File: config.mk
export PLATFORM = ihp-sg13g2
export DESIGN_NAME = lpif_ustrm_flit_buf
export DESIGN_NICKNAME = d
export VERILOG_FILES = /design/src/rtl/lpif_txrx_pkg.sv /design/src/rtl/lpif_ustrm_fifo.sv /design/src/rtl/lpif_ustrm_flit_buf.sv
export SDC_FILE = /design/constraint.sdc
export NUM_CORES = 1
export LEC_CHECK = 0
export ABC_AREA = 1
export CORE_MARGIN = 22
export CORE_UTILIZATION = 59
export CTS_CLUSTER_DIAMETER = 120
export DETAILED_ROUTE_END_ITERATION = 10
export DONT_BUFFER_PORTS = 1
export PLACE_DENSITY_LB_ADDON = 0.12
export SLEW_MARGIN = 5
export SYNTH_ARGS = -nofsm -noshare
export SYNTH_HDL_FRONTEND = slang
export SYNTH_SLANG_ARGS = --single-unit
File: constraint.sdc
create_clock -name lclk -period 9.9 [get_ports lclk]
set_input_delay 2.475 -clock lclk [delete_from_list [all_inputs] [get_ports lclk]]
set_output_delay 2.475 -clock lclk [all_outputs]
set_load 0.005 [all_outputs]
File: src/rtl/lpif_txrx_pkg.sv
// Shared definitions for the LPIF TX/RX datapath.
//   - Field widths of one LPIF flit and the packed flit word carried through buffers.
//   - LPIF link state encodings as seen on the state field.
//   - Saturating 16-bit accumulate helper for event counters.
package lpif_txrx_pkg;

  localparam int unsigned STATE_W  = 4;
  localparam int unsigned PROTID_W = 2;
  localparam int unsigned DATA_W   = 256;
  localparam int unsigned CRC_W    = 16;
  // state + protid + data + dvalid + crc + crc_valid
  localparam int unsigned FLIT_W   = STATE_W + PROTID_W + DATA_W + 1 + CRC_W + 1;

  // Field order (MSB first) matches {state, protid, data, dvalid, crc, crc_valid}.
  typedef struct packed {
    logic [STATE_W-1:0]  state;
    logic [PROTID_W-1:0] protid;
    logic [DATA_W-1:0]   data;
    logic                dvalid;
    logic [CRC_W-1:0]    crc;
    logic                crc_valid;
  } lpif_flit_t;

  typedef enum logic [STATE_W-1:0] {
    LpifStReset     = 4'h0,
    LpifStActive    = 4'h1,
    LpifStActPmNak  = 4'h3,
    LpifStL1        = 4'h4,
    LpifStL2        = 4'h8,
    LpifStLinkReset = 4'h9,
    LpifStLinkError = 4'hA,
    LpifStRetrain   = 4'hB,
    LpifStDisabled  = 4'hC
  } lpif_state_e;

  localparam logic [15:0] CNT16_MAX = 16'hFFFF;

  // a + b, clamped at 16'hFFFF.
  function automatic logic [15:0] sat_add16(input logic [15:0] a, input logic [15:0] b);
    logic [16:0] sum;
    sum = {1'b0, a} + {1'b0, b};
    return sum[16] ? CNT16_MAX : sum[15:0];
  endfunction

endpackage

File: src/rtl/lpif_ustrm_fifo.sv
// Synchronous DEPTH x FLIT_W FIFO holding upstream LPIF flits.
// Ports:
//   clk, rst      clock, asynchronous active-high reset (pointers only; storage is not reset)
//   clear         synchronous clear; wins over push and pop in the same cycle
//   push, wdata   write request and flit; ignored while full
//   pop           read request; ignored while empty
//   rdata         head flit (combinational read of the head entry)
//   full, empty   status flags
//   level         occupancy, 0..DEPTH
module lpif_ustrm_fifo
  import lpif_txrx_pkg::*;
#(
  parameter int unsigned DEPTH  = 4,
  parameter int unsigned AWIDTH = $clog2(DEPTH)
) (
  input  logic              clk,
  input  logic              rst,
  input  logic              clear,
  input  logic              push,
  input  lpif_flit_t        wdata,
  input  logic              pop,
  output lpif_flit_t        rdata,
  output logic              full,
  output logic              empty,
  output logic [AWIDTH:0]   level
);

  localparam logic [AWIDTH:0] PTR_ONE = {{AWIDTH{1'b0}}, 1'b1};

  // Pointers carry one extra MSB so that full (MSBs differ, index equal) and
  // empty (pointers equal) stay distinguishable after wrap.
  logic [AWIDTH:0] wr_ptr_q, wr_ptr_d;
  logic [AWIDTH:0] rd_ptr_q, rd_ptr_d;
  logic            push_ok;
  logic            pop_ok;

  lpif_flit_t mem [DEPTH];

  always_comb begin
    full    = (wr_ptr_q[AWIDTH] != rd_ptr_q[AWIDTH]) &&
              (wr_ptr_q[AWIDTH-1:0] == rd_ptr_q[AWIDTH-1:0]);
    empty   = (wr_ptr_q == rd_ptr_q);
    level   = wr_ptr_q - rd_ptr_q;
    push_ok = push && !full && !clear;
    pop_ok  = pop && !empty && !clear;
  end

  always_comb begin
    wr_ptr_d = wr_ptr_q;
    rd_ptr_d = rd_ptr_q;
    if (clear) begin
      wr_ptr_d = '0;
      rd_ptr_d = '0;
    end else begin
      if (push_ok) wr_ptr_d = wr_ptr_q + PTR_ONE;
      if (pop_ok)  rd_ptr_d = rd_ptr_q + PTR_ONE;
    end
  end

  always_ff @(posedge clk or posedge rst) begin
    if (rst) begin
      wr_ptr_q <= '0;
      rd_ptr_q <= '0;
    end else begin
      wr_ptr_q <= wr_ptr_d;
      rd_ptr_q <= rd_ptr_d;
    end
  end

  always_ff @(posedge clk) begin
    if (push_ok) mem[wr_ptr_q[AWIDTH-1:0]] <= wdata;
  end

  assign rdata = mem[rd_ptr_q[AWIDTH-1:0]];

endmodule

File: src/rtl/lpif_ustrm_flit_buf.sv
// Upstream flit buffer between the LPIF adapter and the x16 full-rate TX packer.
// Accepts flits on a valid/ready handshake, buffers them in lpif_ustrm_fifo and
// replays them on registered ustrm_* outputs, one per cycle while link_up is high.
// Idle cycles hold the last state/protid/data/crc with all valid qualifiers low.
// Ports:
//   lclk, reset             clock, asynchronous active-high reset
//   flush                   synchronous discard of buffered flits (counted in drop_cnt)
//   link_up                 downstream ready; pops happen only while high
//   in_*                    flit fields from the adapter; in_valid/in_ready handshake
//   ustrm_*                 registered flit to the packer; ustrm_valid high on pop cycles + 1
//   fifo_level              current occupancy
//   drop_cnt                saturating count of flits discarded by flush
module lpif_ustrm_flit_buf
  import lpif_txrx_pkg::*;
#(
  parameter int unsigned DEPTH  = 4,
  parameter int unsigned AWIDTH = $clog2(DEPTH)
) (
  input  logic                lclk,
  input  logic                reset,
  input  logic                flush,
  input  logic                link_up,
  input  logic [STATE_W-1:0]  in_state,
  input  logic [PROTID_W-1:0] in_protid,
  input  logic [DATA_W-1:0]   in_data,
  input  logic                in_dvalid,
  input  logic [CRC_W-1:0]    in_crc,
  input  logic                in_crc_valid,
  input  logic                in_valid,
  output logic                in_ready,
  output logic [STATE_W-1:0]  ustrm_state,
  output logic [PROTID_W-1:0] ustrm_protid,
  output logic [DATA_W-1:0]   ustrm_data,
  output logic                ustrm_dvalid,
  output logic [CRC_W-1:0]    ustrm_crc,
  output logic                ustrm_crc_valid,
  output logic                ustrm_valid,
  output logic [AWIDTH:0]     fifo_level,
  output logic [15:0]         drop_cnt
);

  lpif_flit_t      in_flit;
  lpif_flit_t      head_flit;
  logic            fifo_full;
  logic            fifo_empty;
  logic [AWIDTH:0] level;
  logic            push;
  logic            pop;

  lpif_flit_t      out_q, out_d;
  logic            valid_q, valid_d;
  logic [15:0]     drop_q, drop_d;
  logic [15:0]     drop_add;

  always_comb begin
    in_flit.state     = in_state;
    in_flit.protid    = in_protid;
    in_flit.data      = in_data;
    in_flit.dvalid    = in_dvalid;
    in_flit.crc       = in_crc;
    in_flit.crc_valid = in_crc_valid;
  end

  // Ready depends only on the registered fill state, never on a same-cycle pop,
  // so a full buffer refuses a push even when it is draining that cycle.
  assign in_ready = !fifo_full;
  assign push     = in_valid && in_ready;
  assign pop      = link_up && !fifo_empty && !flush;

  lpif_ustrm_fifo #(
    .DEPTH  (DEPTH),
    .AWIDTH (AWIDTH)
  ) u_fifo (
    .clk   (lclk),
    .rst   (reset),
    .clear (flush),
    .push  (push),
    .wdata (in_flit),
    .pop   (pop),
    .rdata (head_flit),
    .full  (fifo_full),
    .empty (fifo_empty),
    .level (level)
  );

  // Everything held at flush time plus a flit accepted in the flush cycle itself.
  assign drop_add = 16'(level) + 16'(push);

  always_comb begin
    out_d   = out_q;
    valid_d = 1'b0;
    drop_d  = drop_q;
    if (pop) begin
      out_d   = head_flit;
      valid_d = 1'b1;
    end else begin
      // Idle word: fields hold, qualifiers drop.
      out_d.dvalid    = 1'b0;
      out_d.crc_valid = 1'b0;
    end
    if (flush) drop_d = sat_add16(drop_q, drop_add);
  end

  always_ff @(posedge lclk or posedge reset) begin
    if (reset) begin
      out_q   <= '0;
      valid_q <= 1'b0;
      drop_q  <= '0;
    end else begin
      out_q   <= out_d;
      valid_q <= valid_d;
      drop_q  <= drop_d;
    end
  end

  assign ustrm_state     = out_q.state;
  assign ustrm_protid    = out_q.protid;
  assign ustrm_data      = out_q.data;
  assign ustrm_dvalid    = out_q.dvalid;
  assign ustrm_crc       = out_q.crc;
  assign ustrm_crc_valid = out_q.crc_valid;
  assign ustrm_valid     = valid_q;
  assign fifo_level      = level;
  assign drop_cnt        = drop_q;

endmodule

# After elaboration in Yosys (flattened, before gate mapping)
# Memories as Yosys holds them, arrays and structs flattened.
# Cells that the tools add are included.
# op_classes
reduce_logical	13
add_sub_neg	5
n_mux	10
eq_ne	3
# ops
op	n
adder 16 x 4 -> 17 bit	1
two-way mux 16 bit	1
two-way mux 3 bit	4
logical AND 1 bit	8
adder 3 x 1 -> 3 bit (second input constant)	2
two-way mux 1 bit	5
adder 3 x 1 -> 4 bit	1
nonzero test 2 bit	2
== test 3 bit	1
zero test 1 bit	3
subtractor 3 bit	1
== test 2 bit	1
inequality test 1 bit	1
# totals
elab_cells	42
memories	1
mem_bits_rw	1120
regBits	303
in_bits	285
# memory_table
memory	words	word_bits	rd	rd_ports_with_merged_regs	wr	line	text
u_fifo.mem	4	280	1	0	1	lpif_ustrm_fifo.sv:37	lpif_flit_t mem [DEPTH];

# Longest topological paths before layout
# Gate-level depths: netlist (run 1).
# depth
word_depth	8
depth_mapped	18

# By module
# Synthesis (run 1) repeated with hierarchy kept, for this count alone.
# unflattened
hier_cells	7208
area_unflattened_um2	124105.1
# modules_own_cells
mod	seq_area_each_um2	cells_each	area_per_inst_um2	instances
lpif_ustrm_fifo	55161.4	6507	103453.8	1
lpif_ustrm_flit_buf	14549.7	701	20651.4	1

# Worst setup path before layout (run 1)
# OpenSTA, ideal clock, no wires.
# synth_path
path_kind	input port to flip-flop
start	input flush
end	register out_q (netlist bit ustrm_data[22])
n_path_buf	5
cell_stages	8
path_slack_ps	6367
setup_time_ps	122
required_ps	9778
t_arrival_ps	3411
path_cell_list	buf_4 > inv_1 > buf_1 > nand2_1 > buf_1 > buf_1 > buf_1 > mux2_1
# synth_between
elab_chain_len	2
# synth_lines
item	line	text
from (decl)	lpif_ustrm_flit_buf.sv:21	input logic flush,
zero test 1 bit	lpif_ustrm_flit_buf.sv:68	assign pop = link_up && !fifo_empty && !flush;
logical AND 1 bit	lpif_ustrm_flit_buf.sv:68	
to (signal assigned)	lpif_ustrm_flit_buf.sv:110	out_q <= out_d;
to (decl)	lpif_ustrm_flit_buf.sv:50	lpif_flit_t out_q, out_d;
# No other way between the ends.
# A chain may end at the register's enable or synchronous reset.

# Worst setup path in the final report (run 1)
# layout_path
start	input in_valid
end	memory u_fifo.mem[1][112] (netlist bit)
# layout_between
elab_chain_len	5
# layout_lines
item	line	text
from (decl)	lpif_ustrm_flit_buf.sv:29	input logic in_valid,
logical AND 1 bit	lpif_ustrm_flit_buf.sv:67	assign push = in_valid && in_ready;
logical AND 1 bit (2 in a row)	lpif_ustrm_fifo.sv:44	push_ok = push && !full && !clear;
two-way mux 1 bit	lpif_ustrm_fifo.sv:71	if (push_ok) mem[wr_ptr_q[AWIDTH-1:0]] <= wdata;
two-way mux 1 bit (implied by the code)	lpif_ustrm_fifo.sv:71	
to (decl)	lpif_ustrm_fifo.sv:37	
# No other way between the ends.

==> key figures, run 1 <==
Timing
  – Tcrit/Tclk final: 0.445
  – Min Tclk post-route: 4410 ps
  – Max transition margin: 0.829
  – Max-fanout violation count: 1
  – Fmax: 227 MHz
  – Setup ws final: 5490 ps
  – Final setup viols: 0
  – Slew at the pin closest to its max-slew limit: 429 ps
  – Final Slew Violations: 0
  – Clock Skew: 14.5 ps
  – RSZ-0062 raised after global routing: false
  – Setup tns final: 0 ps
  – Final hold violation count: 0

Global routing
  – Initial antenna violation count: 0
  – Largest net degree at the start of global routing: 17
  – Overflow after GRT: 0
  – First-pass GRT wire length: 329 mm
  – GRT Util Overall: 0.120
  – Vias in the first global route: 45.4k

Synthesis
  – Yosys reg bits: 1423
  – Yosys Warn Count: 1
  – Post-synth top area share: 0.627
  – Synth Cell Area: 111000 um2
  – Post-synth top flop: dfrbpq_1
  – Mapped Cells: 5966
  – Sequential share of the synthesized area: 0.627
  – Most frequent cells after synthesis: o21ai_1, dfrbpq_1, nand2_1
  – Library cells used by synthesis: 29
  – Count leader, synth: o21ai_1
  – Largest cells by area after synthesis: dfrbpq_1, o21ai_1, nand2_1, mux2_1, a22oi_1
  – Syn Area/Cell: 18.6 um2
  – Post-synth top area cell: dfrbpq_1

Drt
  – Detail Route Metal4 WL: 6.05 mm
  – DRC marker count from the first detailed-route iteration: 2305
  – First-pass detailed-route iteration total: 5
  – Total number of vias: 45.0k
  – Post-route DRC violation count: 0
  – Average wire per standard cell: 29.0 um
  – Antenna-violating nets left: 0
  – Via/cell ratio: 5.96
  – Metal2 Routed Length: 113 mm
  – Length of routed Metal3 wiring: 100 mm
  – Final wirelength: 219 mm

Cells and area
  – P&R area growth vs syn: 17.5%
  – Layout Nets: 7819
  – FF+latch area: 69700 um2
  – N_diodes: 0
  – Share of post-route cells with drive strength above 1: 0.0334
  – Area of the multi-input gates: 35200 um2
  – Filler cells: 8300

Place
  – Post-DP HPWL: 171 mm
  – GP Congestion: 0.563
  – Pre-CTS WS: 5100 ps
  – Port bufs: 0

Power
  – Overall power: 17600 uW
  – Seq pwr share: 0.599
  – Sw frac: 0.191
  – NetSw: 3370 uW
  – Pwr dens: 135 nW/um2
  – Internal power: 14200 uW
  – Power share of the combinational group: 0.102
  – Leakage power: 4.42 uW
  – Clk pwr share: 0.299
  – VDD IR max: 8.46 mV

Clocking
  – H-tree depth: 5
  – Clk slew on worst S/H paths: 20 ps
  – Num CTS Buffers: 227
  – Hold buffers post-CTS: 0
  – TritonCTS clock tree: built
  – Skew-Pair Late Insertion Delay: 430 ps
  – Clock sinks: 1423
  – # Post-CTS Setup Buffers: 0
  – Deepest clock path buffer count: 4
  – Post-cts sizing count: 0
  – CTS root buf: buf_16

Floorplanning
  – Number of well taps: 0
  – Die area: 229000 um2
  – Die Wd: 478 um
  – Rows: 114
  – Initial core utilization: 0.594
  – Core area: 187000 um2
  – Ports: 586
  – Die extent in y: 478 um

Setup path
  – CP Data Required Time: 10190 ps
  – CP Class: in2reg
  – CP arrival: 4700 ps
  – Critical path peak fanout: 8
  – R2R cell count: 16
  – CP Launch Type: input pin
  – Crit. End Element: flip-flop

Hold path
  – Worst Hold Class: reg2reg
  – Worst Hold Depth: 2

Run status
  – Violations in the final reports: fanout limit
  – Outcome: finished with violations

Flow run
  – Max-capacitance violation count: 0
==> per-layer routing <==
layer / share of wire / GRT usage / vias to the layer above
Metal4: 0.028 / 0.00148 / 10
Metal3: 0.46 / 0.201 / 849
Metal5: 0.00068 / 0 / -
Metal1: - / - / 23400
Metal2: 0.51 / 0.287 / 20700
==> layout by cell type (no fill, tap or decap) <==
| cell type | n |
|---|---|
| dfrbpq_1 | 1423 |
| nand3_1 | 28 |
| xnor2_1 | 8 |
| buf_1 | 690 |
| a21o_1 | 12 |
| xor2_1 | 3 |
| nand3b_1 | 4 |
| a21oi_1 | 23 |
| nor2_1 | 12 |
| nor3_2 | 1 |
| nand2_1 | 1153 |
| nand4_1 | 1 |
| and3_1 | 1 |
| nor2_2 | 3 |
| buf_16 | 241 |
| nor4_1 | 1 |
| and2_1 | 2 |
| inv_1 | 304 |
| nor3_1 | 3 |
| tiehi | 1120 |
| o21ai_1 | 1658 |
| mux2_1 | 266 |
| nand2_2 | 7 |
| a22oi_1 | 283 |
| nand2b_1 | 299 |
| nor2b_1 | 1 |
==> critical path, cell delays in order <==
cell and delay [ps]:
nand2_1 120, nor2_1 210, nand3_1 430, buf_1 240, buf_1 200, buf_1 170
buf_1 140, buf_1 140, buf_1 150, buf_1 150, buf_1 160, o21ai_1 120
==> cells by family (layout without fill, tap and decap cells) <==
group / count (synthesis) / in the layout / share of synthesized area
AND/OR/NAND/NOR: 1516 / 1516 / 0.105
AO/OA/AOI/OAI: 1976 / 1976 / 0.166
XOR/XNOR: 11 / 11 / 0.00144
other: 1 / 1120 / 0.0000653
buffers and inverters: 773 / 1235 / 0.0565
multiplexers: 266 / 266 / 0.0434
flip-flops: 1423 / 1423 / 0.627
==> per-stage QoR <==
step	utilization	instance area (um2)	hold slack, ps	cells
6_report	0.698	131000	283	7547
5_1_grt	0.698	131000	295	7547
4_1_cts	0.698	131000	286	7547
3_5_place_dp	0.640	120000	279	7305
3_3_place_gp	0.640	120000	275	7305
2_1_floorplan	-	119000	265	7085
==> registers in the layout (all words and copies together) (netlist names) <==
| signal | flops |
|---|---|
| ustrm_crc_valid | 1 |
| ustrm_protid | 2 |
| u_fifo.wr_ptr_q | 3 |
| u_fifo.rd_ptr_q | 3 |
| drop_cnt | 16 |
| ustrm_valid | 1 |
| ustrm_crc | 16 |
| ustrm_data | 256 |
| u_fifo.mem | 1120 |
| ustrm_dvalid | 1 |
| ustrm_state | 4 |
==> power groups by stage <==
| stage | sequential [uW] | combinational, uW | clock [uW] |
|---|---|---|---|
| floorplan | 10400 | 1360 | 0 |
| global placement | 10600 | 1700 | 0 |
| detailed placement | 10600 | 1760 | 0 |
| CTS | 10600 | 1780 | 5290 |
| global route | 10700 | 2010 | 5490 |
| finish | 10500 | 1790 | 5270 |
==> final timing paths <==
| check | end | slack (ps) | start |
|---|---|---|---|
| worst max-delay path | u_fifo.mem[1][112] | 5490 | in_valid |
| max in group asynchronous | ustrm_data[217] | 5820 | reset |
| min in group asynchronous | ustrm_data[147] | 2420 | reset |
| worst max register to register | ustrm_data[83] | 6640 | u_fifo.rd_ptr_q[1] |
| worst min-delay path | u_fifo.mem[0][122] | 280 | u_fifo.mem[0][122] |
| worst min register to register | u_fifo.mem[0][122] | 280 | u_fifo.mem[0][122] |
==> layout make-up <==
class | instances | share of cell area
timing repair buffer | 690 | 0.0383
multi-input combinational | 3769 | 0.269
clock buffer | 241 | 0.0837
sequential | 1423 | 0.534
inverter | 303 | 0.0126
clock inverter | 1 | 0.0000417
tie | 1120 | 0.0622
No activity file was read; power rests on OpenSTA's default activity.
==> run 2: changes to the inputs <==
- CORE_UTILIZATION: 59 -> 55
- clock period: 9.9 -> 3.7 ns (I/O delays scaled with it)
==> run 2 against run 1 <==
Net effect: the flow still finishes with violations (fanout limit); largest power group unchanged; worst hold slack about the same; global-route usage down 0.53 points; non-clock buffer count up 51; first-iteration DRC count up 5.1%; via count about the same; clock-buffer cell count unchanged; clock power rose to 2.7 times the previous value; worst setup slack worse by 4400 ps; combinational power rose to 2.7 times the previous value.
==> key figures, run 2 (synthesized netlist as in run 1, its figures left out) <==
Cells and area
  – Filler cells: 9442
  – Area of the multi-input gates: 35200 um2
  – Share of post-route cells with drive strength above 1: 0.0396
  – Max reg flops: 1120
  – Commonest non-fill, non-tap cell in the layout: o21ai_1
  – Commonest cells after routing, fill and taps aside: o21ai_1, dfrbpq_1, nand2_1
  – P&R area growth vs syn: 18.1%
  – N_diodes: 0
  – FF+latch area: 69700 um2
  – Layout Nets: 7870

Clocking
  – # Post-CTS Setup Buffers: 0
  – TritonCTS clock tree: built
  – Skew-Pair Late Insertion Delay: 430 ps
  – Post-cts sizing count: 0
  – Clock sinks: 1423
  – CTS root buf: buf_16
  – Hold buffers post-CTS: 0
  – H-tree depth: 5
  – Num CTS Buffers: 227
  – Clk slew on worst S/H paths: 20 ps
  – Deepest clock path buffer count: 4

Global routing
  – First-pass GRT wire length: 333 mm
  – Initial antenna violation count: 0
  – Vias in the first global route: 45.8k
  – GRT Util Overall: 0.115
  – Largest net degree at the start of global routing: 17
  – Overflow after GRT: 0

Place
  – Port bufs: 0
  – Post-DP HPWL: 174 mm
  – GP Congestion: 0.540

Drt
  – Final wirelength: 224 mm
  – Total number of vias: 45.0k
  – First-pass detailed-route iteration total: 5
  – Average wire per standard cell: 29.4 um
  – Detail Route Metal4 WL: 5.69 mm
  – Post-route DRC violation count: 0
  – Metal2 Routed Length: 117 mm
  – Length of routed Metal3 wiring: 101 mm
  – DRC marker count from the first detailed-route iteration: 2423
  – Antenna-violating nets left: 0
  – Via/cell ratio: 5.92

Timing
  – Fmax: 382 MHz
  – RSZ-0062 raised after global routing: false
  – Setup tns final: 0 ps
  – Min Tclk post-route: 2610 ps
  – Max-fanout violation count: 1
  – Final Slew Violations: 0
  – Slew at the pin closest to its max-slew limit: 699 ps
  – Hold slack: 283 ps
  – Tcrit/Tclk final: 0.707
  – Clock Skew: 14.5 ps
  – Final setup viols: 0
  – Final hold violation count: 0
  – Max transition margin: 0.721

Setup path
  – CP peak stage delay: 400 ps
  – Worst path bufs/invs: 4
  – CP max stage cell: nand3_1
  – CP Launch Type: flip-flop
  – CP top delay family: simple AND/OR/NAND/NOR gates
  – CP arrival: 2900 ps
  – CP Class: reg2reg
  – Crit. End Element: flip-flop
  – Most used cell, CP: buf_1
  – Critical path peak fanout: 8
  – CP Data Required Time: 3990 ps
  – Critical-path cell list: xnor2_1 -> nand3_1 -> nand2_1 -> nor2_1 -> nand3_1 -> buf_4 -> buf_1 -> buf_1 -> buf_1 -> nand2_1 -> o21ai_1

Floorplanning
  – Core area: 200000 um2
  – Initial core utilization: 0.555
  – Die extent in y: 494 um
  – Rows: 118
  – Die Wd: 494 um
  – Die area: 244000 um2
  – Ports: 586
  – Number of well taps: 0

Power
  – Internal power: 38100 uW
  – Seq pwr share: 0.599
  – Sw frac: 0.191
  – Pwr dens: 359 nW/um2
  – Power share of the combinational group: 0.101
  – VDD IR max: 12.3 mV
  – Clk pwr share: 0.299
  – NetSw: 9000 uW
  – Leakage power: 5.19 uW

Run status
  – Outcome: finished with violations
  – Violations in the final reports: fanout limit

Flow run
  – Max-capacitance violation count: 0

Hold path
  – Worst Hold Class: reg2reg
==> run 2: worst reg2reg max path, stage delays in order (launching register included) <==
cell and delay [ps]:
dfrbpq_1 290, xnor2_1 220, nand3_1 400, nand2_1 200, nor2_1 120, nand3_1 170
buf_4 210, buf_1 270, buf_1 240, buf_1 220, nand2_1 90, o21ai_1 50
==> run 2: path summary, 6_finish.rpt <==
| kind | startpoint | end | slack, ps | cells past startpoint |
|---|---|---|---|---|
| worst min-delay path | u_fifo.mem[0][149] | u_fifo.mem[0][149] | 280 | 2 |
| min in group asynchronous | reset | ustrm_data[148] | 810 | 2 |
| worst max register to register | u_fifo.rd_ptr_q[1] | u_fifo.mem[1][279] | 1090 | 11 |
| worst max-delay path | u_fifo.rd_ptr_q[1] | u_fifo.mem[1][279] | 1090 | 11 |
| worst min register to register | u_fifo.mem[0][149] | u_fifo.mem[0][149] | 280 | 2 |
| max in group asynchronous | reset | ustrm_state[2] | 1990 | 5 |
==> run 2: power by group through the flow <==
stage | Combinational [uW] | Clock, uW | Sequential, uW
floorplan | 3630 | 0 | 27600
global placement | 4560 | 0 | 28400
detailed placement | 4730 | 0 | 28500
CTS | 4760 | 14200 | 28300
global route | 5390 | 14700 | 28600
finish | 4770 | 14100 | 28200
==> run 2: metrics by stage <==
stage | total power (uW) | utilization | std cells | area, um2 | setup slack, ps
after floorplan | 31200 | - | 7085 | 119000 | 1250
after global placement | 33000 | 0.601 | 7356 | 120000 | 1050
after detailed placement | 33200 | 0.601 | 7356 | 120000 | 998
after CTS | 47300 | 0.655 | 7598 | 131000 | 1060
after global routing | 48700 | 0.655 | 7598 | 131000 | 840
final | 47100 | 0.655 | 7598 | 131000 | 1090
==> run 2: layer usage <==
metal | part of all wire | global-route usage | vias up
Metal1 | - | - | 23500
Metal2 | 0.52 | 0.277 | 20700
Metal4 | 0.025 | 0.00165 | 14
Metal3 | 0.45 | 0.190 | 746
Metal5 | 0.00030 | 0 | -
==> run 2: final cells by class <==
class | count | share of cell area
clock buffer | 241 | 0.0833
tie | 1120 | 0.0619
multi-input combinational | 3769 | 0.268
timing repair buffer | 741 | 0.0436
sequential | 1423 | 0.531
inverter | 303 | 0.0126
clock inverter | 1 | 0.0000415
